`src/rtl/fp8_e4m3_pkg.sv`:
```
// Shared E4M3 constants, pipeline payload types and the unpack/finalize helpers
// used by the FP32 -> FP8 E4M3 converter.
package fp8_e4m3_pkg;

  localparam int FP8_EXP_W   = 4;
  localparam int FP8_MANT_W  = 3;
  localparam int FP8_W       = 1 + FP8_EXP_W + FP8_MANT_W;
  localparam int FP8_BIAS    = 7;
  localparam int FP32_BIAS   = 127;
  localparam int FP8_EXP_MAX = 15;
  localparam logic [6:0] FP8_MAX_MAG = 7'h7F;

  localparam int FLAG_W         = 4;
  localparam int FLAG_INEXACT   = 0;
  localparam int FLAG_UNDERFLOW = 1;
  localparam int FLAG_OVERFLOW  = 2;
  localparam int FLAG_INVALID   = 3;

  localparam int EXP_W = 10;
  localparam int SIG_W = 24;

  typedef enum logic [2:0] {
    CLS_NORMAL    = 3'd0,
    CLS_ZERO      = 3'd1,
    CLS_SUBNORMAL = 3'd2,
    CLS_INF       = 3'd3,
    CLS_NAN       = 3'd4
  } fp32_class_e;

  typedef struct packed {
    logic                    sign;
    fp32_class_e             cls;
    logic signed [EXP_W-1:0] exp8;
    logic [SIG_W-1:0]        sig;
  } unpacked_t;

  typedef struct packed {
    logic              sign;
    fp32_class_e       cls;
    logic [FP8_W-1:0]  data;
    logic [FLAG_W-1:0] flags;
  } rounded_t;

  typedef struct packed {
    logic [FLAG_W-1:0] flags;
    logic [FP8_W-1:0]  data;
  } result_t;

  // Rebias straight into the FP8 exponent domain so the rounder sees e8 directly.
  function automatic unpacked_t fp32_unpack(input logic [31:0] x);
    unpacked_t u;
    u.sign = x[31];
    u.exp8 = $signed({2'b00, x[30:23]}) - $signed(EXP_W'(FP32_BIAS - FP8_BIAS));
    u.sig  = {1'b1, x[22:0]};
    if (&x[30:23])       u.cls = (~|x[22:0]) ? CLS_INF : CLS_NAN;
    else if (~|x[30:23]) u.cls = (~|x[22:0]) ? CLS_ZERO : CLS_SUBNORMAL;
    else                 u.cls = CLS_NORMAL;
    return u;
  endfunction

  function automatic result_t fp8_finalize(input rounded_t r);
    result_t res;
    res.flags = r.flags;
    res.data  = r.data;
    case (r.cls)
      CLS_ZERO: begin
        res.flags = '0;
        res.data  = '0;
      end
      CLS_SUBNORMAL: begin
        res.flags               = '0;
        res.flags[FLAG_INEXACT] = 1'b1;
        res.data                = '0;
      end
      CLS_INF: begin
        res.flags                = '0;
        res.flags[FLAG_OVERFLOW] = 1'b1;
        res.data                 = {r.sign, FP8_MAX_MAG};
      end
      CLS_NAN: begin
        res.flags               = '0;
        res.flags[FLAG_INVALID] = 1'b1;
        res.data                = {1'b0, FP8_MAX_MAG};
      end
      default: ;
    endcase
    return res;
  endfunction

endpackage

```
`src/rtl/fp32_to_fp8_e4m3_if.sv`:
```
// Operand/result stream bundle. Handshake: a beat moves on a rising edge where
// valid && ready; a producer holding valid keeps its payload stable until taken.
interface fp32_to_fp8_e4m3_if;
  logic        in_valid;
  logic        in_ready;
  logic [31:0] in_data;
  logic        out_valid;
  logic        out_ready;
  logic [7:0]  out_data;
  logic [3:0]  out_flags;

  modport master (
    output in_valid, in_data, out_ready,
    input  in_ready, out_valid, out_data, out_flags
  );

  modport slave (
    input  in_valid, in_data, out_ready,
    output in_ready, out_valid, out_data, out_flags
  );
endinterface

```
`src/rtl/fp8_e4m3_round.sv`:
```
// Combinational align/round/saturate of a finite operand already rebiased to
// the FP8 exponent (e8); emits the packed E4M3 byte and its flags.
module fp8_e4m3_round
  import fp8_e4m3_pkg::*;
(
  input  logic                    i_sign,
  input  logic signed [EXP_W-1:0] i_exp,
  input  logic [SIG_W-1:0]        i_sig,
  input  logic                    i_rne,
  output logic [FP8_W-1:0]        o_data,
  output logic [FLAG_W-1:0]       o_flags
);

  localparam int L_MSB = SIG_W - 1;
  localparam int L_LSB = SIG_W - 1 - FP8_MANT_W;
  localparam int L_G   = L_LSB - 1;

  logic                    w_sub;
  logic signed [EXP_W-1:0] w_sh_full;
  logic [2:0]              w_sh;
  logic [SIG_W+4:0]        w_wide;
  logic [SIG_W-1:0]        w_shifted;
  logic                    w_guard;
  logic                    w_sticky;
  logic                    w_rnd;
  logic [FP8_MANT_W+1:0]   w_sum;
  logic signed [EXP_W-1:0] w_exp_rnd;
  logic                    w_lost;
  logic                    w_sat;
  logic                    w_zero;

  always_comb begin
    w_sub     = i_exp[EXP_W-1] | ~|i_exp;
    w_sh_full = 10'sd1 - i_exp;
    // Five places already push the hidden bit below guard, so larger shifts are all sticky.
    if (!w_sub)                   w_sh = 3'd0;
    else if (w_sh_full > 10'sd5)  w_sh = 3'd5;
    else                          w_sh = w_sh_full[2:0];

    w_wide    = {i_sig, 5'b00000} >> w_sh;
    w_shifted = w_wide[SIG_W+4:5];
    w_guard   = w_shifted[L_G];
    w_sticky  = (|w_shifted[L_G-1:0]) | (|w_wide[4:0]);
    w_rnd     = i_rne & w_guard & (w_sticky | w_shifted[L_LSB]);
    w_sum     = {1'b0, w_shifted[L_MSB:L_LSB]} + {{FP8_MANT_W+1{1'b0}}, w_rnd};

    // Subnormal carry into bit 3 lands on the smallest normal (exp 1, mant 0).
    if (w_sub) w_exp_rnd = $signed({{EXP_W-1{1'b0}}, w_sum[FP8_MANT_W]});
    else       w_exp_rnd = i_exp + $signed({{EXP_W-1{1'b0}}, w_sum[FP8_MANT_W+1]});

    w_lost = w_guard | w_sticky;
    w_sat  = (w_exp_rnd > 10'sd15);
    w_zero = ~|w_exp_rnd[FP8_EXP_W-1:0] & ~|w_sum[FP8_MANT_W-1:0];

    o_flags = '0;
    o_data  = {i_sign, w_exp_rnd[FP8_EXP_W-1:0], w_sum[FP8_MANT_W-1:0]};
    if (w_sat) begin
      o_data                 = {i_sign, FP8_MAX_MAG};
      o_flags[FLAG_OVERFLOW] = 1'b1;
      o_flags[FLAG_INEXACT]  = 1'b1;
    end else begin
      if (w_zero) o_data = '0;
      o_flags[FLAG_INEXACT]   = w_lost;
      o_flags[FLAG_UNDERFLOW] = w_sub & w_lost;
    end
  end

endmodule

```
`src/rtl/fp32_to_fp8_e4m3.sv`:
```
// Three-stage FP32 -> FP8 E4M3 converter: S1 unpack/classify, S2 align/round,
// S3 pack/saturate. Each stage loads when its successor is empty or draining.
module fp32_to_fp8_e4m3
  import fp8_e4m3_pkg::*;
#(
  parameter bit RNE = 1'b1
) (
  input logic                clk,
  input logic                rst_n,
  fp32_to_fp8_e4m3_if.slave  bus
);

  logic              r_v1;
  logic              r_v2;
  logic              r_v3;
  unpacked_t         r_s1;
  rounded_t          r_s2;
  result_t           r_s3;

  logic              w_s3_free;
  logic              w_s2_free;
  logic              w_s2_adv;
  logic              w_s1_free;
  logic              w_s1_adv;
  logic              w_accept;
  logic [FP8_W-1:0]  w_rnd_data;
  logic [FLAG_W-1:0] w_rnd_flags;

  always_comb begin
    w_s3_free = ~r_v3 | bus.out_ready;
    w_s2_adv  = r_v2 & w_s3_free;
    w_s2_free = ~r_v2 | w_s3_free;
    w_s1_adv  = r_v1 & w_s2_free;
    w_s1_free = ~r_v1 | w_s2_free;
    w_accept  = bus.in_valid & bus.in_ready;
  end

  // Gating with rst_n keeps the input closed while reset is held.
  assign bus.in_ready  = rst_n & w_s1_free;
  assign bus.out_valid = r_v3;
  assign bus.out_data  = r_s3.data;
  assign bus.out_flags = r_s3.flags;

  fp8_e4m3_round u_round (
    .i_sign  (r_s1.sign),
    .i_exp   (r_s1.exp8),
    .i_sig   (r_s1.sig),
    .i_rne   (RNE),
    .o_data  (w_rnd_data),
    .o_flags (w_rnd_flags)
  );

  always_ff @(posedge clk or negedge rst_n) begin
    if (!rst_n) begin
      r_v1 <= 1'b0;
      r_v2 <= 1'b0;
      r_v3 <= 1'b0;
      r_s3 <= '0;
    end else begin
      if (w_s1_free) r_v1 <= w_accept;
      if (w_s2_free) r_v2 <= r_v1;
      if (w_s3_free) r_v3 <= r_v2;
      if (w_s2_adv)  r_s3 <= fp8_finalize(r_s2);
    end
  end

  always_ff @(posedge clk) begin
    if (w_accept) r_s1 <= fp32_unpack(bus.in_data);
    if (w_s1_adv) begin
      r_s2.sign  <= r_s1.sign;
      r_s2.cls   <= r_s1.cls;
      r_s2.data  <= w_rnd_data;
      r_s2.flags <= w_rnd_flags;
    end
  end

endmodule

```
`src/flat_wrapper.sv`:
```
// flat-port wrapper written by rule: the top's interface ports become plain ports
module fp32_to_fp8_e4m3_flat import fp8_e4m3_pkg::*;
#(
  parameter bit RNE = 1'b1
)
  (clk, rst_n, bus_in_valid, bus_in_data, bus_out_ready, bus_in_ready, bus_out_valid, bus_out_data, bus_out_flags);
  fp32_to_fp8_e4m3_if bus_i ();
  input logic clk;
  input logic rst_n;
  input wire logic [$bits(bus_i.in_valid)-1:0] bus_in_valid;
  input wire logic [$bits(bus_i.in_data)-1:0] bus_in_data;
  input wire logic [$bits(bus_i.out_ready)-1:0] bus_out_ready;
  output wire logic [$bits(bus_i.in_ready)-1:0] bus_in_ready;
  output wire logic [$bits(bus_i.out_valid)-1:0] bus_out_valid;
  output wire logic [$bits(bus_i.out_data)-1:0] bus_out_data;
  output wire logic [$bits(bus_i.out_flags)-1:0] bus_out_flags;
  assign bus_i.in_valid = bus_in_valid;
  assign bus_i.in_data = bus_in_data;
  assign bus_i.out_ready = bus_out_ready;
  assign bus_in_ready = bus_i.in_ready;
  assign bus_out_valid = bus_i.out_valid;
  assign bus_out_data = bus_i.out_data;
  assign bus_out_flags = bus_i.out_flags;
  fp32_to_fp8_e4m3 #(.RNE(RNE)) u_core (.clk(clk), .rst_n(rst_n), .bus(bus_i));
endmodule
```
`config.mk`:
```
export PLATFORM = asap7
export DESIGN_NAME = fp32_to_fp8_e4m3_flat
export DESIGN_NICKNAME = d
export VERILOG_FILES = /design/src/rtl/fp8_e4m3_pkg.sv /design/src/rtl/fp32_to_fp8_e4m3_if.sv /design/src/rtl/fp8_e4m3_round.sv /design/src/rtl/fp32_to_fp8_e4m3.sv /design/src/flat_wrapper.sv
export SDC_FILE = /design/constraint.sdc
export NUM_CORES = 1
export LEC_CHECK = 0
export ABC_AREA = 0
export BUFFER_PORTS_ARGS = -buffer_cell BUFx2_ASAP7_75t_R
export CAP_MARGIN = 20
export CORE_MARGIN = 1
export CORE_UTILIZATION = 30
export CORNER = TC
export DETAILED_ROUTE_END_ITERATION = 12
export SYNTH_ARGS = -nofsm -noshare
export SYNTH_HDL_FRONTEND = slang
export SYNTH_HIERARCHICAL = 1
export SYNTH_MINIMUM_KEEP_SIZE = 0
export SYNTH_SLANG_ARGS = --single-unit
```
`constraint.sdc`:
```
# times in ps, capacitances in fF
create_clock -name clk -period 540 [get_ports clk]
set_input_delay 27 -clock clk [delete_from_list [all_inputs] [get_ports clk]]
set_output_delay 27 -clock clk [all_outputs]
set_load 1 [all_outputs]
```
`asap7_excerpts/config.mk`:
```
# Some lines of asap7/config.mk
# A value set with ?= is a default, which the design's own settings replace.
export DONT_USE_CELLS          = *x1p*_ASAP7* *xp*_ASAP7*
export DONT_USE_CELLS          += SDF* ICG*
export MIN_ROUTING_LAYER       ?= M2
export MIN_CLK_ROUTING_LAYER   ?= M4
export MAX_ROUTING_LAYER       ?= M7
```
`asap7_excerpts/tech.lef`:
```
# Some lines of asap7/lef/asap7_tech_1x_201209.lef
LAYER M1
  TYPE ROUTING ;
  DIRECTION VERTICAL ;
  PITCH 0.036 ;
  WIDTH 0.018 ;
END M1
LAYER M2
  TYPE ROUTING ;
  DIRECTION HORIZONTAL ;
  WIDTH 0.018 ;
  PITCH 0.045 0.036 ;
END M2
LAYER M3
  TYPE ROUTING ;
  DIRECTION VERTICAL ;
  PITCH 0.036 ;
  WIDTH 0.018 ;
END M3
LAYER M4
  TYPE ROUTING ;
  DIRECTION HORIZONTAL ;
  PITCH 0.048 ;
  WIDTH 0.024 ;
END M4
LAYER M5
  TYPE ROUTING ;
  DIRECTION VERTICAL ;
  PITCH 0.048 ;
  WIDTH 0.024 ;
END M5
LAYER M6
  TYPE ROUTING ;
  DIRECTION HORIZONTAL ;
  PITCH 0.064 ;
  WIDTH 0.032 ;
END M6
LAYER M7
  TYPE ROUTING ;
  DIRECTION VERTICAL ;
  PITCH 0.064 ;
  WIDTH 0.032 ;
  TYPE ROUTING ;
  DIRECTION VERTICAL ;
END M7
# Some lines of asap7/lef/asap7sc7p5t_28_R_1x_220121a.lef
SITE asap7sc7p5t
  CLASS CORE ;
  SIZE 0.054 BY 0.270 ;
END asap7sc7p5t
```
`asap7_excerpts/setRC.tcl`:
```
# Some lines of asap7/setRC.tcl
# kohm/um and fF/um, for estimates until the routed wires are extracted.
set_layer_rc -layer M2 -resistance 4.62311E-02 -capacitance 1.84542E-01
set_layer_rc -layer M3 -resistance 3.63251E-02 -capacitance 1.53955E-01
set_layer_rc -layer M4 -resistance 2.03083E-02 -capacitance 1.89434E-01
set_layer_rc -layer M5 -resistance 1.93005E-02 -capacitance 1.71593E-01
set_layer_rc -layer M6 -resistance 1.18619E-02 -capacitance 1.76146E-01
set_layer_rc -layer M7 -resistance 1.25311E-02 -capacitance 1.47030E-01
set_wire_rc -signal -resistance 3.23151E-02 -capacitance 1.73323E-01
set_wire_rc -clock -resistance 5.13971E-02 -capacitance 1.44549E-01
```
`asap7_excerpts/cells.lib`:
```
/* Excerpt of the cell library that the flow read, with its values unchanged. Cells: for some kinds
   of gate, the type with the most total area after synthesis of the first run. Some cells of the
   worst setup path after synthesis of the first run are included. Delay tables are given for some
   arcs of that path, cut to the rows and columns near its slews and loads. Of an arc's conditions,
   only those that set its delay on the path are kept. The other tables are samples, cut to their
   first index points. All files have the units and conditions of the first. Other cells, attributes
   and tables are omitted. */
/* asap7/lib/NLDM/asap7sc7p5t_AO_RVT_TT_nldm_211120.lib.gz */
library (asap7sc7p5t_AO_RVT_TT_nldm_211120) {
  delay_model : table_lookup;
  capacitive_load_unit (1,ff);
  leakage_power_unit : "1pW";
  time_unit : "1ps";
  voltage_unit : "1V";
  nom_temperature : 25;
  nom_voltage : 0.7;
  operating_conditions (PVT_0P7V_25C) {
    process : 1;
    temperature : 25;
    voltage : 0.7;
  }
  lu_table_template (delay_template_7x7_x1) {
    variable_1 : input_net_transition;
    variable_2 : total_output_net_capacitance;
  }
  cell (AO21x1_ASAP7_75t_R) {
    area : 0.08748;
    leakage_power () {
      value : 121.333;
    }
    pin (Y) {
      direction : output;
      function : "(A1 * A2) + (B)";
      max_capacitance : 46.08;
      timing () {
        related_pin : "A1";
        timing_sense : positive_unate;
        timing_type : combinational;
        cell_fall (delay_template_7x7_x1) {
          index_1 ("10, 20");
          index_2 ("0.72, 1.44");
          values ( \
            "21.1685, 24.2102", \
            "24.4273, 27.4572" \
          );
        }
      }
    }
    pin (A1) {
      direction : input;
      capacitance : 0.556025;
    }
    pin (A2) {
      direction : input;
      capacitance : 0.57002;
    }
    pin (B) {
      direction : input;
      capacitance : 0.570737;
    }
  }
  cell (AO221x1_ASAP7_75t_R) {
    area : 0.1458;
    pin (Y) {
      direction : output;
      function : "(A1 * A2) + (B1 * B2) + (C)";
      max_capacitance : 46.08;
      timing () {
        related_pin : "B2";
        timing_sense : positive_unate;
        timing_type : combinational;
        when : "(A1 * !A2 * B1 * !C)";
        cell_fall (delay_template_7x7_x1) {
          index_1 ("10, 20");
          index_2 ("0.72, 1.44, 2.88");
          values ( \
            "28.7274, 32.323, 38.2752", \
            "31.5795, 35.1808, 41.1322" \
          );
        }
      }
    }
    pin (A1) {
      direction : input;
      capacitance : 0.47191;
    }
    pin (A2) {
      direction : input;
      capacitance : 0.437606;
    }
    pin (B1) {
      direction : input;
      capacitance : 0.517836;
    }
    pin (B2) {
      direction : input;
      capacitance : 0.484954;
    }
    pin (C) {
      direction : input;
      capacitance : 0.481658;
    }
  }
}
/* asap7/lib/NLDM/asap7sc7p5t_INVBUF_RVT_TT_nldm_220122.lib.gz */
library (asap7sc7p5t_INVBUF_RVT_TT_nldm_211120) {
  lu_table_template (delay_template_7x7_x1) {
    variable_1 : input_net_transition;
    variable_2 : total_output_net_capacitance;
  }
  cell (BUFx6f_ASAP7_75t_R) {
    area : 0.1458;
    pin (Y) {
      direction : output;
      function : "A";
      max_capacitance : 184.32;
      timing () {
        related_pin : "A";
        timing_sense : positive_unate;
        timing_type : combinational;
        cell_fall (delay_template_7x7_x1) {
          index_1 ("10, 20, 40");
          index_2 ("2.88, 5.76, 11.52");
          values ( \
            "17.6858, 19.9362, 23.7036", \
            "21.2604, 23.4789, 27.2467", \
            "27.2737, 29.6023, 33.501" \
          );
        }
      }
    }
    pin (A) {
      direction : input;
      capacitance : 1.20287;
    }
  }
  cell (INVx1_ASAP7_75t_R) {
    area : 0.04374;
    leakage_power () {
      value : 51.1588;
    }
    pin (Y) {
      direction : output;
      function : "!A";
      max_capacitance : 46.08;
      timing () {
        related_pin : "A";
        timing_sense : negative_unate;
        timing_type : combinational;
        cell_fall (delay_template_7x7_x1) {
          index_1 ("20, 40, 80");
          index_2 ("0.72, 1.44, 2.88");
          values ( \
            "10.1061, 13.3743, 18.4017", \
            "13.269, 17.8226, 24.5832", \
            "17.3575, 23.7179, 33.1966" \
          );
        }
      }
    }
    pin (A) {
      direction : input;
      capacitance : 0.619928;
    }
  }
}
/* asap7/lib/NLDM/asap7sc7p5t_OA_RVT_TT_nldm_211120.lib.gz */
library (asap7sc7p5t_OA_RVT_TT_nldm_211120) {
  lu_table_template (delay_template_7x7_x1) {
    variable_1 : input_net_transition;
    variable_2 : total_output_net_capacitance;
  }
  cell (OA211x2_ASAP7_75t_R) {
    area : 0.11664;
    pin (Y) {
      direction : output;
      function : "(A1 * B * C) + (A2 * B * C)";
      max_capacitance : 92.16;
      timing () {
        related_pin : "A2";
        timing_sense : positive_unate;
        timing_type : combinational;
        cell_fall (delay_template_7x7_x1) {
          index_1 ("10, 20, 40");
          index_2 ("2.88, 5.76, 11.52");
          values ( \
            "36.8456, 43.1907, 53.945", \
            "39.7477, 46.1009, 56.8596", \
            "46.3592, 52.7151, 63.1819" \
          );
        }
      }
    }
    pin (A1) {
      direction : input;
      capacitance : 0.488092;
    }
    pin (A2) {
      direction : input;
      capacitance : 0.516908;
    }
    pin (B) {
      direction : input;
      capacitance : 0.393812;
    }
    pin (C) {
      direction : input;
      capacitance : 0.404454;
    }
  }
}
/* asap7/lib/NLDM/asap7sc7p5t_SEQ_RVT_TT_nldm_220123.lib */
library (asap7sc7p5t_SEQ_RVT_TT_nldm_220123) {
  lu_table_template (delay_template_7x7) {
    variable_1 : input_net_transition;
    variable_2 : total_output_net_capacitance;
  }
  power_lut_template (passive_power_template_7x1) {
    variable_1 : input_transition_time;
  }
  cell (DFFHQNx1_ASAP7_75t_R) {
    area : 0.2916;
    leakage_power () {
      value : 229.737;
    }
    pin (QN) {
      direction : output;
      function : "IQN";
      max_capacitance : 46.08;
      timing () {
        related_pin : "CLK";
        timing_sense : non_unate;
        timing_type : rising_edge;
        cell_rise (delay_template_7x7) {
          index_1 ("5, 10");
          index_2 ("0.72, 1.44, 2.88");
          values ( \
            "46.8856, 51.7585, 59.6949", \
            "48.6113, 53.4897, 61.4278" \
          );
        }
      }
    }
    pin (CLK) {
      direction : input;
      capacitance : 0.474736;
      internal_power () {
        when : "(!D * !QN)";
        fall_power (passive_power_template_7x1) {
          index_1 ("5, 10, 20");
          values ( \
            "0.573837, 0.570405, 0.564506" \
          );
        }
      }
    }
    pin (D) {
      direction : input;
      capacitance : 0.558822;
    }
    ff (IQN,IQNN) {
      clocked_on : "CLK";
      next_state : "!D";
    }
  }
}
/* asap7/lib/NLDM/asap7sc7p5t_SIMPLE_RVT_TT_nldm_211120.lib.gz */
library (asap7sc7p5t_SIMPLE_RVT_TT_nldm_211120) {
  lu_table_template (delay_template_7x7_x1) {
    variable_1 : input_net_transition;
    variable_2 : total_output_net_capacitance;
  }
  cell (AND2x2_ASAP7_75t_R) {
    area : 0.08748;
    leakage_power () {
      value : 149.786;
    }
    pin (Y) {
      direction : output;
      function : "(A * B)";
      max_capacitance : 92.16;
    }
    pin (A) {
      direction : input;
      capacitance : 0.483326;
    }
    pin (B) {
      direction : input;
      capacitance : 0.526322;
    }
  }
  cell (NOR2x1_ASAP7_75t_R) {
    area : 0.08748;
    leakage_power () {
      value : 82.0628;
    }
    pin (Y) {
      direction : output;
      function : "(!A * !B)";
      max_capacitance : 46.08;
    }
    pin (A) {
      direction : input;
      capacitance : 1.00136;
    }
    pin (B) {
      direction : input;
      capacitance : 1.01718;
    }
  }
  cell (OR4x1_ASAP7_75t_R) {
    area : 0.10206;
    pin (Y) {
      direction : output;
      function : "(A) + (B) + (C) + (D)";
      max_capacitance : 46.08;
      timing () {
        related_pin : "A";
        timing_sense : positive_unate;
        timing_type : combinational;
        cell_fall (delay_template_7x7_x1) {
          index_1 ("10, 20, 40");
          index_2 ("0.72, 1.44, 2.88");
          values ( \
            "32.5444, 36.6141, 43.2247", \
            "34.8746, 38.9533, 45.5377", \
            "40.6072, 44.657, 51.1899" \
          );
        }
      }
    }
    pin (A) {
      direction : input;
      capacitance : 0.596175;
    }
    pin (B) {
      direction : input;
      capacitance : 0.551855;
    }
    pin (C) {
      direction : input;
      capacitance : 0.547777;
    }
    pin (D) {
      direction : input;
      capacitance : 0.567232;
    }
  }
}
```
Yosys cells after proc, flatten, opt, wreduce, memory -nomap -nowiden --
Index checks and enable logic that the tools add are counted.
Storage, ports and cells: word-level logic and storage cells 65, register bits 67, output and inout port bits 14, bits of input ports 36
Cells by class: reductions and logical operators 11, bitwise operators 17, equal/unequal tests 4, $add $sub $neg 4, shift operators 1, muxes and demuxes 11, magnitude comparators 2
Operators with widths (count):
- one-hot mux 12 bit (4 select lines) | 1
- right shift 29 x 3 -> 29 bit | 1
- OR reduction 23 bit | 1
- OR reduction 19 bit | 1
- two-way mux 8 bit | 2
- two-way mux 3 bit | 5
- adder 10 x 2 -> 10 bit | 1
- greater-than comparator 10 x 4 -> 1 bit (second input constant) | 1
- greater-than comparator 10 x 5 -> 1 bit (second input constant) | 1
- two-way mux 10 bit | 1
- OR reduction 10 bit | 1
- subtractor 2 x 10 -> 10 bit (first input constant) | 1
- subtractor 8 x 7 -> 9 bit (second input constant) | 1
- AND reduction 8 bit | 1
- OR reduction 8 bit | 1
- bitwise AND 1 bit | 7
- OR 1 bit | 7
- equality test 3 x 2 -> 1 bit (second input constant) | 2
- adder 4 x 1 -> 5 bit | 1
- OR reduction 5 bit | 1
- OR reduction 4 bit | 1
- equality test 3 x 1 -> 1 bit (second input constant) | 1
- equality test 3 bit (second input constant) | 1
- zero test 1 bit | 3
- 4 further kinds | 6

Logic depth before layout (Yosys ltp) --
Gate-level depths: netlist of the first run.
word-level depth 17, mapped depth 14, mapped depth without buffers 12

Modules after synthesis --
The synthesis of the first run kept the hierarchy.
By module, submodules not included:
- fp32_to_fp8_e4m3 | cells each 318, area each 43.113 um2, instances 1, seq. area each 20.849 um2
- fp8_e4m3_round | cells each 121, area each 12.874 um2, instances 1, seq. area each 0.000 um2

Worst setup path before layout of the first run --
No wires, ideal clock.
path kind register to register, start point register u_core/r_s1[32] (netlist bit), end point register u_core/r_s2[11] (netlist bit), required time 534.1 ps, cell stages (with the launch flop) 14, arrival time 474.8 ps, library setup time 5.9 ps, buffers on the path 1, slack 59.3 ps, clock period less this slack 480.7 ps, cell sequence DFFHQNx1 INVx1 OR5x2 OR2x6 AO21x1 BUFx6f AO221x1 OA211x2 OA211x2 AO32x1 AO32x1 OR4x1 OA31x2 AO21x1
On the way: longest elaborated chain between the ends 17, elaborated cells between the ends (all ways) 24, those cells by class 3 x add/sub; 2 x order compare; 1 x shift; 5 x mux; 5 x bitwise; 8 x reduce/logical
RTL lines:
- start: declaration | line fp32_to_fp8_e4m3.sv:16 | unpacked_t r_s1;
- start signal: assignment | line fp32_to_fp8_e4m3.sv:68 | if (w_accept) r_s1 <= fp32_unpack(bus.in_data);
- parallel branches: the longest is 16 deep, another holds subtractor 2 x 10 -> 10 bit
- two-way mux 8 bit * | line fp8_e4m3_round.sv:57 | if (w_sat) begin
- net u_core.w_rnd_data[7] | line fp32_to_fp8_e4m3.sv:26 | logic [FP8_W-1:0] w_rnd_data;
- end: declaration | line fp32_to_fp8_e4m3.sv:17 | rounded_t r_s2;
Mark *: on every way through the listed nets, which the timed path passes. A chain may end at the register's enable or synchronous reset.

Worst setup path in the final report of the first run --
Same ends and word-level chain as after synthesis.

The excerpt's cells in the synthesized netlist of the first run --
Instances and area:
- DFFHQNx1 | count 52, area 15.163 um2
- AO21x1 | count 52, area 4.549 um2
- AND2x2 | count 46, area 4.024 um2
- NOR2x1 | count 30, area 2.624 um2
- INVx1 | count 56, area 2.449 um2
- OR4x1 | count 13, area 1.327 um2
- OA211x2 | count 9, area 1.050 um2
- AO221x1 | count 3, area 0.437 um2
- BUFx6f | count 3, area 0.437 um2
- other types (39) | count 175, area 23.926 um2
- all cells | count 439, area 55.987 um2

Cell delays on the worst setup path before layout of the first run --
No wires, ideal clock.
Launch: path kind register to register, clock arrival at the launching flip-flop 0.0 ps
Arcs:
- DFFHQNx1 | timing arc CLK to QN, edges rise to rise, slew at the input 0.0 ps, load capacitance 1.73 fF, cell delay 51.6 ps, output arrival 51.6 ps
- INVx1 | timing arc A to Y, edges rise to fall, slew at the input 27.3 ps, load capacitance 2.21 fF, cell delay 18.0 ps, output arrival 69.7 ps
- OR5x2 | timing arc C to Y, edges fall to fall, slew at the input 20.8 ps, load capacitance 4.74 fF, cell delay 67.1 ps, output arrival 136.7 ps
- OR2x6 | timing arc A to Y, edges fall to fall, slew at the input 32.4 ps, load capacitance 4.11 fF, cell delay 34.9 ps, output arrival 171.6 ps
- AO21x1 | timing arc A1 to Y, edges fall to fall, slew at the input 13.1 ps, load capacitance 1.20 fF, cell delay 24.2 ps, output arrival 195.9 ps
- BUFx6f | timing arc A to Y, edges fall to fall, slew at the input 13.1 ps, load capacitance 6.81 fF, cell delay 21.7 ps, output arrival 217.6 ps
- AO221x1 | timing arc B2 to Y, edges fall to fall, slew at the input 12.5 ps, load capacitance 1.59 fF, cell delay 33.7 ps, output arrival 251.2 ps
- OA211x2 | timing arc A2 to Y, edges fall to fall, slew at the input 18.0 ps, load capacitance 2.95 fF, cell delay 39.3 ps, output arrival 290.6 ps
- OA211x2 | timing arc A1 to Y, edges fall to fall, slew at the input 20.5 ps, load capacitance 3.49 fF, cell delay 40.7 ps, output arrival 331.2 ps
- AO32x1 | timing arc A3 to Y, edges fall to fall, slew at the input 22.5 ps, load capacitance 0.41 fF, cell delay 33.1 ps, output arrival 364.3 ps
- AO32x1 | timing arc A2 to Y, edges fall to fall, slew at the input 10.0 ps, load capacitance 1.11 fF, cell delay 31.1 ps, output arrival 395.4 ps
- OR4x1 | timing arc A to Y, edges fall to fall, slew at the input 14.5 ps, load capacitance 0.89 fF, cell delay 34.5 ps, output arrival 430.0 ps
- OA31x2 | timing arc A2 to Y, edges fall to fall, slew at the input 15.2 ps, load capacitance 0.55 fF, cell delay 24.2 ps, output arrival 454.2 ps
- AO21x1 | timing arc A1 to Y, edges fall to fall, slew at the input 10.3 ps, load capacitance 0.56 fF, cell delay 20.6 ps, output arrival 474.8 ps
At the end point: arrival time 474.8 ps, required time 534.1 ps, slack 59.3 ps

==> out/results.txt, run 1 <==
outcome - complete, no violations
Vias/cell - 5.995
P_leak - 50.71 nW
asr flop ratio synth - 0.2239
CP endpoint kind - register
flop2flop setup slack - 27 ps
Post-Synthesis Cell Area - 55.99 sq um
Top Metal Used - M5
Final Max Tran Viols - 0
Register Area - 20.85 sq um
layout cell share with drive strength beyond 1 - 0.4056
top_reg_cell synth - DFFHQNx1
worst hold path class - in2reg
clock transition at the registers of the reported paths - 21 ps
RSZ-0062 raised after global routing - false
Crit Path Class - reg2reg
CP Launch Type - register
Setup WS post-layout - 26.87 ps
register area share after synthesis - 0.3724
Peak VDD IR - 1.505 mV
clock latency on the worst-skew pair - 63 ps
die width - 15.66 microns
final hold violation count - 0
Post-Syn Instances - 439
worst-path fanout max - 9
drt total wl - 991 microns
global-route wire length before repair - 1.628 mm
initial DRC count - 85
Mean Syn Cell Area - 0.1275 sq um
hold path start - bus_in_data[29]
Routed WL per cell - 1.548 microns
Clock Path Buffers - 2
post-synthesis cell type count - 48
Design Area, Final - 65.89 sq um
Worst Clk Skew - 4.193 ps
IO Port Bufs - 49
H-Tree Level Count - 3
routed length on M3 - 445 microns
GRT Total Usage - 0.05084
commonest cells after routing, fill and taps aside - BUFx2, INVx1, AO21x1, DFFHQNx1, AND2x2
fin nets - 572
CTS Buf Count - 9
Worst Hold End - u_core/r_s1[30]$_DFFE_PP_
Data required, critical path - 597 ps
die height - 15.66 microns
GPL Wtd Cong - 0.5499
Post-Route Utilization - 0.3587
Sum Neg Setup Slack - 0 ps
most common cell after layout, fill and taps aside - BUFx2
FILL cells - 884
YS warnings - 34
FF-to-FF End - u_core/r_s2[11]$_DFFE_PP_
ANT cells - 0
Worst Hold Depth - 4
full die area - 245.3 sq um
DRC errors left - 0
multi-input logic area - 30.71 sq um
Setup-failing EPs final - 0
DP Area - 61.82 sq um
pre-CTS WS - 35.06 ps
Final min period - 513.1 ps
PwrDens - 7226 mW/mm^2
total congestion overflow - 0
post_cts resized - 0
Seq cells post-synth - 67
Worst R2R Path Depth - 12
I/O pins - 50
max cap viols - 0
post-route ant nets - 0
Std-Cell Rows - 50
TritonCTS clock tree - done
Synth-to-Final Area Change - 17.68%
relative slew slack - 0.2418
Tot Pwr - 476.1 uW
1st-pass router iterations - 3
routed vias - 3837
number of global-route vias before repair - 3596
clk sinks - 67
Achievable Freq - 1949 MHz
Slew @ Worst Pin - 242.6 ps
hpwl dp - 761.5 microns
M4 Wirelength - 73 microns
root buffer cell - BUFx4
core region area - 183.7 sq um
final period utilization - 0.9502
largest net degree at the start of global routing - 41
wl on M2 - 441 microns
RR Startpoint - u_core/r_s1[32]$_DFFE_PP_
Starting Density - 0.3048
CP arrival - 570 ps
-- power breakdown --
part	switching (mW)	total, mW	internal, mW
Combinational	0.0757	0.158	0.0821
Sequential	0.0235	0.216	0.193
Clock	0.0490	0.102	0.0530
Total	0.148	0.476	0.328
-- logic make-up (layout without fill, tap and decap cells) --
logic type | after synthesis | after routing | share of synthesized area
other | 2 | 23 | 0.001563
AND/OR/NAND/NOR | 158 | 158 | 0.2682
adder cells (fa/ha/maj) | 5 | 5 | 0.01172
XOR/XNOR | 7 | 7 | 0.02005
buffers and inverters | 77 | 157 | 0.07760
AO/OA/AOI/OAI | 123 | 123 | 0.2484
flip-flops | 67 | 67 | 0.3724
-- cell type report --
class,instances,share of cell area
clock buffer,14,0.02412
tie,23,0.01527
timing repair buffer,85,0.09471
sequential,67,0.3164
multi-input combinational,293,0.4660
inverter,57,0.03806
tap,100,0.04426
clock inverter,1,0.001106
-- metal layers --
| metal | vias to the layer above | global-route usage |
|---|---|---|
| M1 | 1655 | - |
| M2 | 2026 | 0.1185 |
| M3 | 128 | 0.09130 |
| M4 | 28 | 0.02399 |
| M5 | 0 | 0.01590 |
| M6 | 0 | 0 |
| M7 | - | 0 |
-- stage by stage --
stage	instances	hold slack [ps]
finish	640	4.330
floorplan	460	5.837
detailed placement	592	38.88
global placement	592	38.64
CTS	632	0.06527
global route	640	0.04470
-- worst max-delay path, cell delays in order (launching register included) --
cell and delay, ps:
DFFHQNx1 60, INVx1 14, OR5x2 67, OR2x6 36
AO21x1 46, AO221x1 48, OA211x2 42, OA211x2 42
AO32x1 34, AO32x1 33, OR4x1 35, OA31x2 25
AO21x1 21
-- timing repair --
| action | CTS | global route |
|---|---|---|
| hold buffers | 25 | 8 |
| hold endpoints to repair | 37 | 8 |
| setup buffers | 0 | 0 |
-- sequential cells by signal, indices dropped and copies added, names as in the netlist --
register              flops
u_core/bus.out_flags      4
u_core/bus.out_valid      1
u_core/r_s2              16
u_core/r_s1              36
u_core/bus.out_data       8
u_core/r_v1               1
u_core/r_v2               1
-- worst max-delay path by stage --
stage | start | depth (start not counted) | endpoint | slack [ps]
after floorplan | u_core/r_s1[32]$_DFFE_PP_ | 13 | u_core/r_s2[11]$_DFFE_PP_ | 59
final | u_core/r_s1[32]$_DFFE_PP_ | 12 | u_core/r_s2[11]$_DFFE_PP_ | 27
after global routing | u_core/r_s1[32]$_DFFE_PP_ | 12 | u_core/r_s2[11]$_DFFE_PP_ | 14
after global placement | u_core/r_s1[32]$_DFFE_PP_ | 12 | u_core/r_s2[11]$_DFFE_PP_ | 44
after detailed placement | u_core/r_s1[32]$_DFFE_PP_ | 12 | u_core/r_s2[11]$_DFFE_PP_ | 35
after CTS | u_core/r_s1[32]$_DFFE_PP_ | 12 | u_core/r_s2[11]$_DFFE_PP_ | 29
-- cells in the mapped netlist (2+ instances only) --
master       count  share of area
XOR2x2           2         0.0057
BUFx6f           3         0.0078
OA21x2          18          0.033
AO32x1           3         0.0063
BUFx3            8          0.013
OR4x1           13          0.024
OA211x2          9          0.019
AO31x2           2         0.0083
OA31x2           4          0.016
AND4x1           7          0.013
BUFx2            8          0.010
OR2x2           13          0.020
AOI21x1          9          0.019
NAND2x1         17          0.027
INVx1           56          0.044
OR5x1            2         0.0042
AO21x1          52          0.081
OR3x1           10          0.016
DFFHQNx1        52           0.27
AND2x2          46          0.072
OAI21x1         12          0.025
AO221x1          3         0.0078
DFFASRHQNx1     15           0.10
XNOR2x2          5          0.014
MAJx2            5          0.012
AND3x1           9          0.014
AO211x2          3          0.013
AOI22x1          4          0.010
NOR2x1          30          0.047
(Power assumes the default switching activity.)
==> run 2: changes to the inputs <==
==> constraint.sdc (replaced) <==
# times in ps, capacitances in fF
create_clock -name clk -period 540 [get_ports clk]
set_input_delay 54 -clock clk [delete_from_list [all_inputs] [get_ports clk]]
set_output_delay 54 -clock clk [all_outputs]
set_load 1 [all_outputs]
==> run 2 against run 1 <==
  * Count of clock-buffer cells in the layout unchanged
  * Fmax about the same
  * Register-to-register slack about the same
  * Worst hold slack better by 2.3 ps
  * Largest cell class unchanged
==> out/results.txt, run 2 (same netlist as run 1, synthesis figures left out) <==
routed length on M3 - 420 microns
CP arrival - 570 ps
clock power share - 0.216
combinational share of power - 0.326
Final Max Tran Viols - 0
Internal - 324.9 uW
CP Launch Type - register
Tot Pwr - 472.4 uW
wl on M2 - 428 microns
die height - 15.66 microns
largest net degree at the start of global routing - 41
Achievable Freq - 1948 MHz
multi-input logic area - 30.71 sq um
Flop pwr share - 0.458
Finished Layout Cells - 608
post-route ant nets - 0
Vias/cell - 6.133
layout cell share with drive strength beyond 1 - 0.3681
hpwl dp - 761.5 microns
P_sw - 147.4 uW
global-route wire length before repair - 1.588 mm
IO Port Bufs - 49
Setup-failing EPs final - 0
Top Metal Used - M5
fin nets - 540
PwrDens - 7433 mW/mm^2
DP Area - 61.82 sq um
max incr delay on CP - 67 ps
ANT cells - 0
H-Tree Level Count - 3
Clock Path Buffers - 2
core region area - 183.7 sq um
P_leak - 48.52 nW
commonest cells after routing, fill and taps aside - INVx1, BUFx2, AO21x1, DFFHQNx1, AND2x2
1st-pass router iterations - 3
drt total wl - 963 microns
placed instance count - 592
Sum Neg Setup Slack - 0 ps
worst hold path class - in2reg
Post-Route Utilization - 0.3460
most common cell after layout, fill and taps aside - INVx1
DRC errors left - 0
die width - 15.66 microns
Std-Cell Rows - 50
max cap viols - 0
Starting Density - 0.3048
crit-path cells - INVx1 > OR5x2 > OR2x6 > AO21x1 > AO221x1 > OA211x2 > OA211x2 > AO32x1 > AO32x1 > OR4x1 > OA31x2 > AO21x1
TritonCTS clock tree - done
root buffer cell - BUFx4
I/O pins - 50
Crit Path Class - reg2reg
Worst Clk Skew - 4.359 ps
outcome - complete, no violations
switch share - 0.3121
largest register by flop count - u_core/r_s1
number of flip-flops in the largest register - 36
Routed WL per cell - 1.584 microns
CTS Buf Count - 9
GPL Wtd Cong - 0.5499
number of global-route vias before repair - 3521
FILL cells - 894
M4 Wirelength - 79 microns
Synth-to-Final Area Change - 13.52%
RSZ-0062 raised after global routing - false
clock transition at the registers of the reported paths - 21 ps
relative slew slack - 0.2495
full die area - 245.3 sq um
routed vias - 3729
Data required, critical path - 597 ps
post_cts resized - 0
Max stage delay cell, worst path - OR5x2
clk sinks - 67
CP endpoint kind - register
worst-path fanout max - 9
total congestion overflow - 0
Peak VDD IR - 1.500 mV
final period utilization - 0.9508
Final min period - 513.4 ps
final hold violation count - 0
Design Area, Final - 63.55 sq um
clock latency on the worst-skew pair - 63 ps
Register Area - 20.85 sq um
Slew @ Worst Pin - 240.2 ps
GRT Total Usage - 0.04960
initial DRC count - 67
-- run 2: cell count changes in the layout (fill, tap and decap cells not counted), sizes merged --
| cell | previous run | this run |
|---|---|---|
| BUF | 99 | 67 |
-- run 2: cell type report --
cell class	count	share of cell area
Multi-Input combinational cell	293	0.4831
Tie cell	23	0.01583
Clock buffer	14	0.02501
Inverter	57	0.03946
Tap cell	100	0.04588
Clock inverter	1	0.001147
Timing Repair Buffer	53	0.06148
Sequential cell	67	0.3281
-- run 2: path summary, 6_finish.rpt --
path / depth (start not counted) / from / slack [ps] / endpoint
min reg2reg: 1 / u_core/r_s1[32]$_DFFE_PP_ / 52 / u_core/r_s1[32]$_DFFE_PP_
max: 12 / u_core/r_s1[32]$_DFFE_PP_ / 27 / u_core/r_s2[11]$_DFFE_PP_
min in group asynchronous: 2 / rst_n / 11 / u_core/bus.out_data[2]$_DFFE_PN0P_
min: 2 / bus_out_ready / 7 / u_core/bus.out_valid$_DFFE_PN0P_
max in group asynchronous: 2 / rst_n / 502 / u_core/r_v1$_DFFE_PN0P_
max reg2reg: 12 / u_core/r_s1[32]$_DFFE_PP_ / 27 / u_core/r_s2[11]$_DFFE_PP_
-- run 2: through the flow --
stage,setup WS (ps),hold slack [ps]
2_1_floorplan,59.31,32.84
3_3_place_gp,43.52,51.52
3_5_place_dp,35.06,51.85
4_1_cts,29.29,3.912
5_1_grt,13.83,1.214
6_report,26.58,6.668
-- run 2: power by group through the flow --
stage	logic (mW)	registers, mW	clock network, mW
2_1_floorplan	0.130	0.217	0
3_3_place_gp	0.153	0.222	0
3_5_place_dp	0.154	0.222	0
4_1_cts	0.155	0.217	0.104
5_1_grt	0.163	0.219	0.109
6_report	0.154	0.216	0.102
-- run 2: what timing repair did --
action,in CTS,in global routing
setup buffers,0,0
hold buffers,1,0
hold endpoints to repair,15,0
-- run 2: critical path: cells and delay by family (launching register included) --
family / cells / cell delay [ps]
AOI/OAI and AO/OA: 8 / 291
buffers and inverters: 1 / 14
DFF: 1 / 60
and+or+nand+nor: 3 / 139
-- run 2: layer usage --
layer  vias up  global-route usage
M4          28             0.02431
M7           -                   0
M5           0             0.01741
M2        1974              0.1156
M6           0                   0
M3         136             0.08698
M1        1591                   -
==> run 3: changes to the inputs <==
--- a/config.mk
+++ b/config.mk
@@ -11,6 +11,7 @@
 export CORE_MARGIN = 1
 export CORE_UTILIZATION = 30
 export CORNER = TC
+export CTS_BUF_LIST = BUFx8_ASAP7_75t_R
 export DETAILED_ROUTE_END_ITERATION = 12
 export SYNTH_ARGS = -nofsm -noshare
 export SYNTH_HDL_FRONTEND = slang
==> constraint.sdc (replaced) <==
# times in ps, capacitances in fF
create_clock -name clk -period 540 [get_ports clk]
set_input_delay 27 -clock clk [delete_from_list [all_inputs] [get_ports clk]]
set_output_delay 27 -clock clk [all_outputs]
set_load 1 [all_outputs]
==> run 3 against run 2 <==
  * Combinational power is essentially flat
  * Sequential cell count unchanged
  * First-iteration DRC count down 6.0%
  * Critical path type unchanged
  * Largest power group unchanged
==> out/results.txt, run 3 (same netlist as run 1, synthesis figures left out) <==
crit-path cells - INVx1 > OR5x2 > OR2x6 > AO21x1 > AO221x1 > OA211x2 > OA211x2 > AO32x1 > AO32x1 > OR4x1 > OA31x2 > AO21x1
CTS Buf Count - 9
switch share - 0.3111
flop2flop setup slack - 29 ps
FILL cells - 891
full die area - 245.3 sq um
TritonCTS clock tree - done
final hold violation count - 0
RR Startpoint - u_core/r_s1[32]$_DFFE_PP_
root buffer cell - BUFx8
layout cell share with drive strength beyond 1 - 0.3667
clock latency on the worst-skew pair - 53 ps
Worst Hold End - u_core/r_s1[32]$_DFFE_PP_
P_leak - 49.05 nW
CP Launch Type - register
clk sinks - 67
Design Area, Final - 63.95 sq um
Post-CTS Setup Repair Bufs - 0
P_sw - 150.2 uW
I/O pins - 50
Achievable Freq - 1956 MHz
post-route ant nets - 0
hpwl dp - 761.5 microns
PwrDens - 7551 mW/mm^2
routed vias - 3718
Tot Pwr - 482.8 uW
GRT Total Usage - 0.05022
outcome - complete, no violations
largest net degree at the start of global routing - 41
Worst Clk Skew - 3.297 ps
CP endpoint kind - register
Worst Hold Depth - 3
1st-pass router iterations - 4
Flop pwr share - 0.451
die height - 15.66 microns
relative slew slack - 0.2460
Register Area - 20.85 sq um
worst-path fanout max - 9
Peak VDD IR - 1.686 mV
IO Port Bufs - 49
core region area - 183.7 sq um
Internal - 332.6 uW
Clock Path Buffers - 2
number of global-route vias before repair - 3538
clock power share - 0.230
max cap viols - 0
most common cell after layout, fill and taps aside - INVx1
largest register by flop count - u_core/r_s1
total congestion overflow - 0
Std-Cell Rows - 50
clock transition at the registers of the reported paths - 15 ps
Worst R2R Path Depth - 12
Starting Density - 0.3048
combinational share of power - 0.319
Synth-to-Final Area Change - 14.22%
hold path start - bus_in_data[30]
ANT cells - 0
commonest cells after routing, fill and taps aside - INVx1, BUFx2, AO21x1, DFFHQNx1, AND2x2
RSZ-0062 raised after global routing - false
FF-to-FF End - u_core/r_s2[11]$_DFFE_PP_
Max stage delay cell, worst path - OR5x2
Final Max Tran Viols - 0
max incr delay on CP - 67 ps
Routed WL per cell - 1.597 microns
Slew @ Worst Pin - 241.3 ps
global-route wire length before repair - 1.602 mm
CP arrival - 558 ps
number of flip-flops in the largest register - 36
multi-input logic area - 30.71 sq um
GPL Wtd Cong - 0.5499
final period utilization - 0.9469
worst hold path class - in2reg
DP Area - 61.82 sq um
Setup-failing EPs final - 0
DRC errors left - 0
Sum Neg Setup Slack - 0 ps
Crit Path Class - reg2reg
drt total wl - 974 microns
die width - 15.66 microns
fin nets - 542
Data required, critical path - 587 ps
initial DRC count - 63
H-Tree Level Count - 3
Vias/cell - 6.095
Final min period - 511.3 ps
## run 3: cell types whose count changed in the layout (fill, tap and decap cells not counted)
cell / delta
BUFx4: -9
BUFx8: +9
INVx2: +3
BUFx10: -2
INVx1: +2
BUFx4f: -1
## run 3: power by group through the flow
stage                     sequential [mW]  clock [mW]  combinational [mW]
after floorplan                     0.217           0               0.130
after global placement              0.222           0               0.153
after detailed placement            0.222           0               0.154
after CTS                           0.218       0.113               0.155
after global routing                0.220       0.118               0.164
final                               0.218       0.111               0.154
## run 3: per-layer routing
layer / global-route usage / vias up / wire length (microns)
M7: 0 / - / 0
M6: 0 / 0 / 0
M5: 0.01590 / 0 / 31
M4: 0.02528 / 25 / 76
M3: 0.08908 / 128 / 430
M2: 0.1167 / 1970 / 435
M1: - / 1595 / -
## run 3: through the flow
stage / cells / utilization / setup slack [ps] / hold slack, ps
after floorplan: 460 / - / 59.31 / 5.837
after global placement: 592 / 0.3365 / 43.52 / 38.64
after detailed placement: 592 / 0.3365 / 35.06 / 38.88
after CTS: 610 / 0.3481 / 30.94 / 2.075
after global routing: 610 / 0.3481 / 15.56 / 2.537
final: 610 / 0.3481 / 28.67 / 3.785
## run 3: how the worst max path moves through the flow
| stage | start | end | slack (ps) | cells after the start |
|---|---|---|---|---|
| finish | u_core/r_s1[32]$_DFFE_PP_ | u_core/r_s2[11]$_DFFE_PP_ | 29 | 12 |
| floorplan | u_core/r_s1[32]$_DFFE_PP_ | u_core/r_s2[11]$_DFFE_PP_ | 59 | 13 |
| global placement | u_core/r_s1[32]$_DFFE_PP_ | u_core/r_s2[11]$_DFFE_PP_ | 44 | 12 |
| global route | u_core/r_s1[32]$_DFFE_PP_ | u_core/r_s2[11]$_DFFE_PP_ | 16 | 12 |
| detailed placement | u_core/r_s1[32]$_DFFE_PP_ | u_core/r_s2[11]$_DFFE_PP_ | 35 | 12 |
| CTS | u_core/r_s1[32]$_DFFE_PP_ | u_core/r_s2[11]$_DFFE_PP_ | 31 | 12 |
## run 3: layout make-up
class / count / share of cell area
Multi-Input combinational cell: 293 / 0.4802
Sequential cell: 67 / 0.3260
Timing Repair Buffer: 55 / 0.06338
Tap cell: 100 / 0.04560
Inverter: 57 / 0.03922
Clock buffer: 9 / 0.02462
Tie cell: 23 / 0.01573
Clock inverter: 6 / 0.005244
## run 3: what timing repair did
action	in CTS	in global routing
resized for setup	0	0
hold endpoints to repair	16	0
hold buffers	3	0
## run 3: worst max-delay path, delay by kind of cell, from the launching register on
family	cells	cell delay, ps
buffers and inverters	1	14
AOI/OAI and AO/OA	8	291
DFF	1	58
and+or+nand+nor	3	139
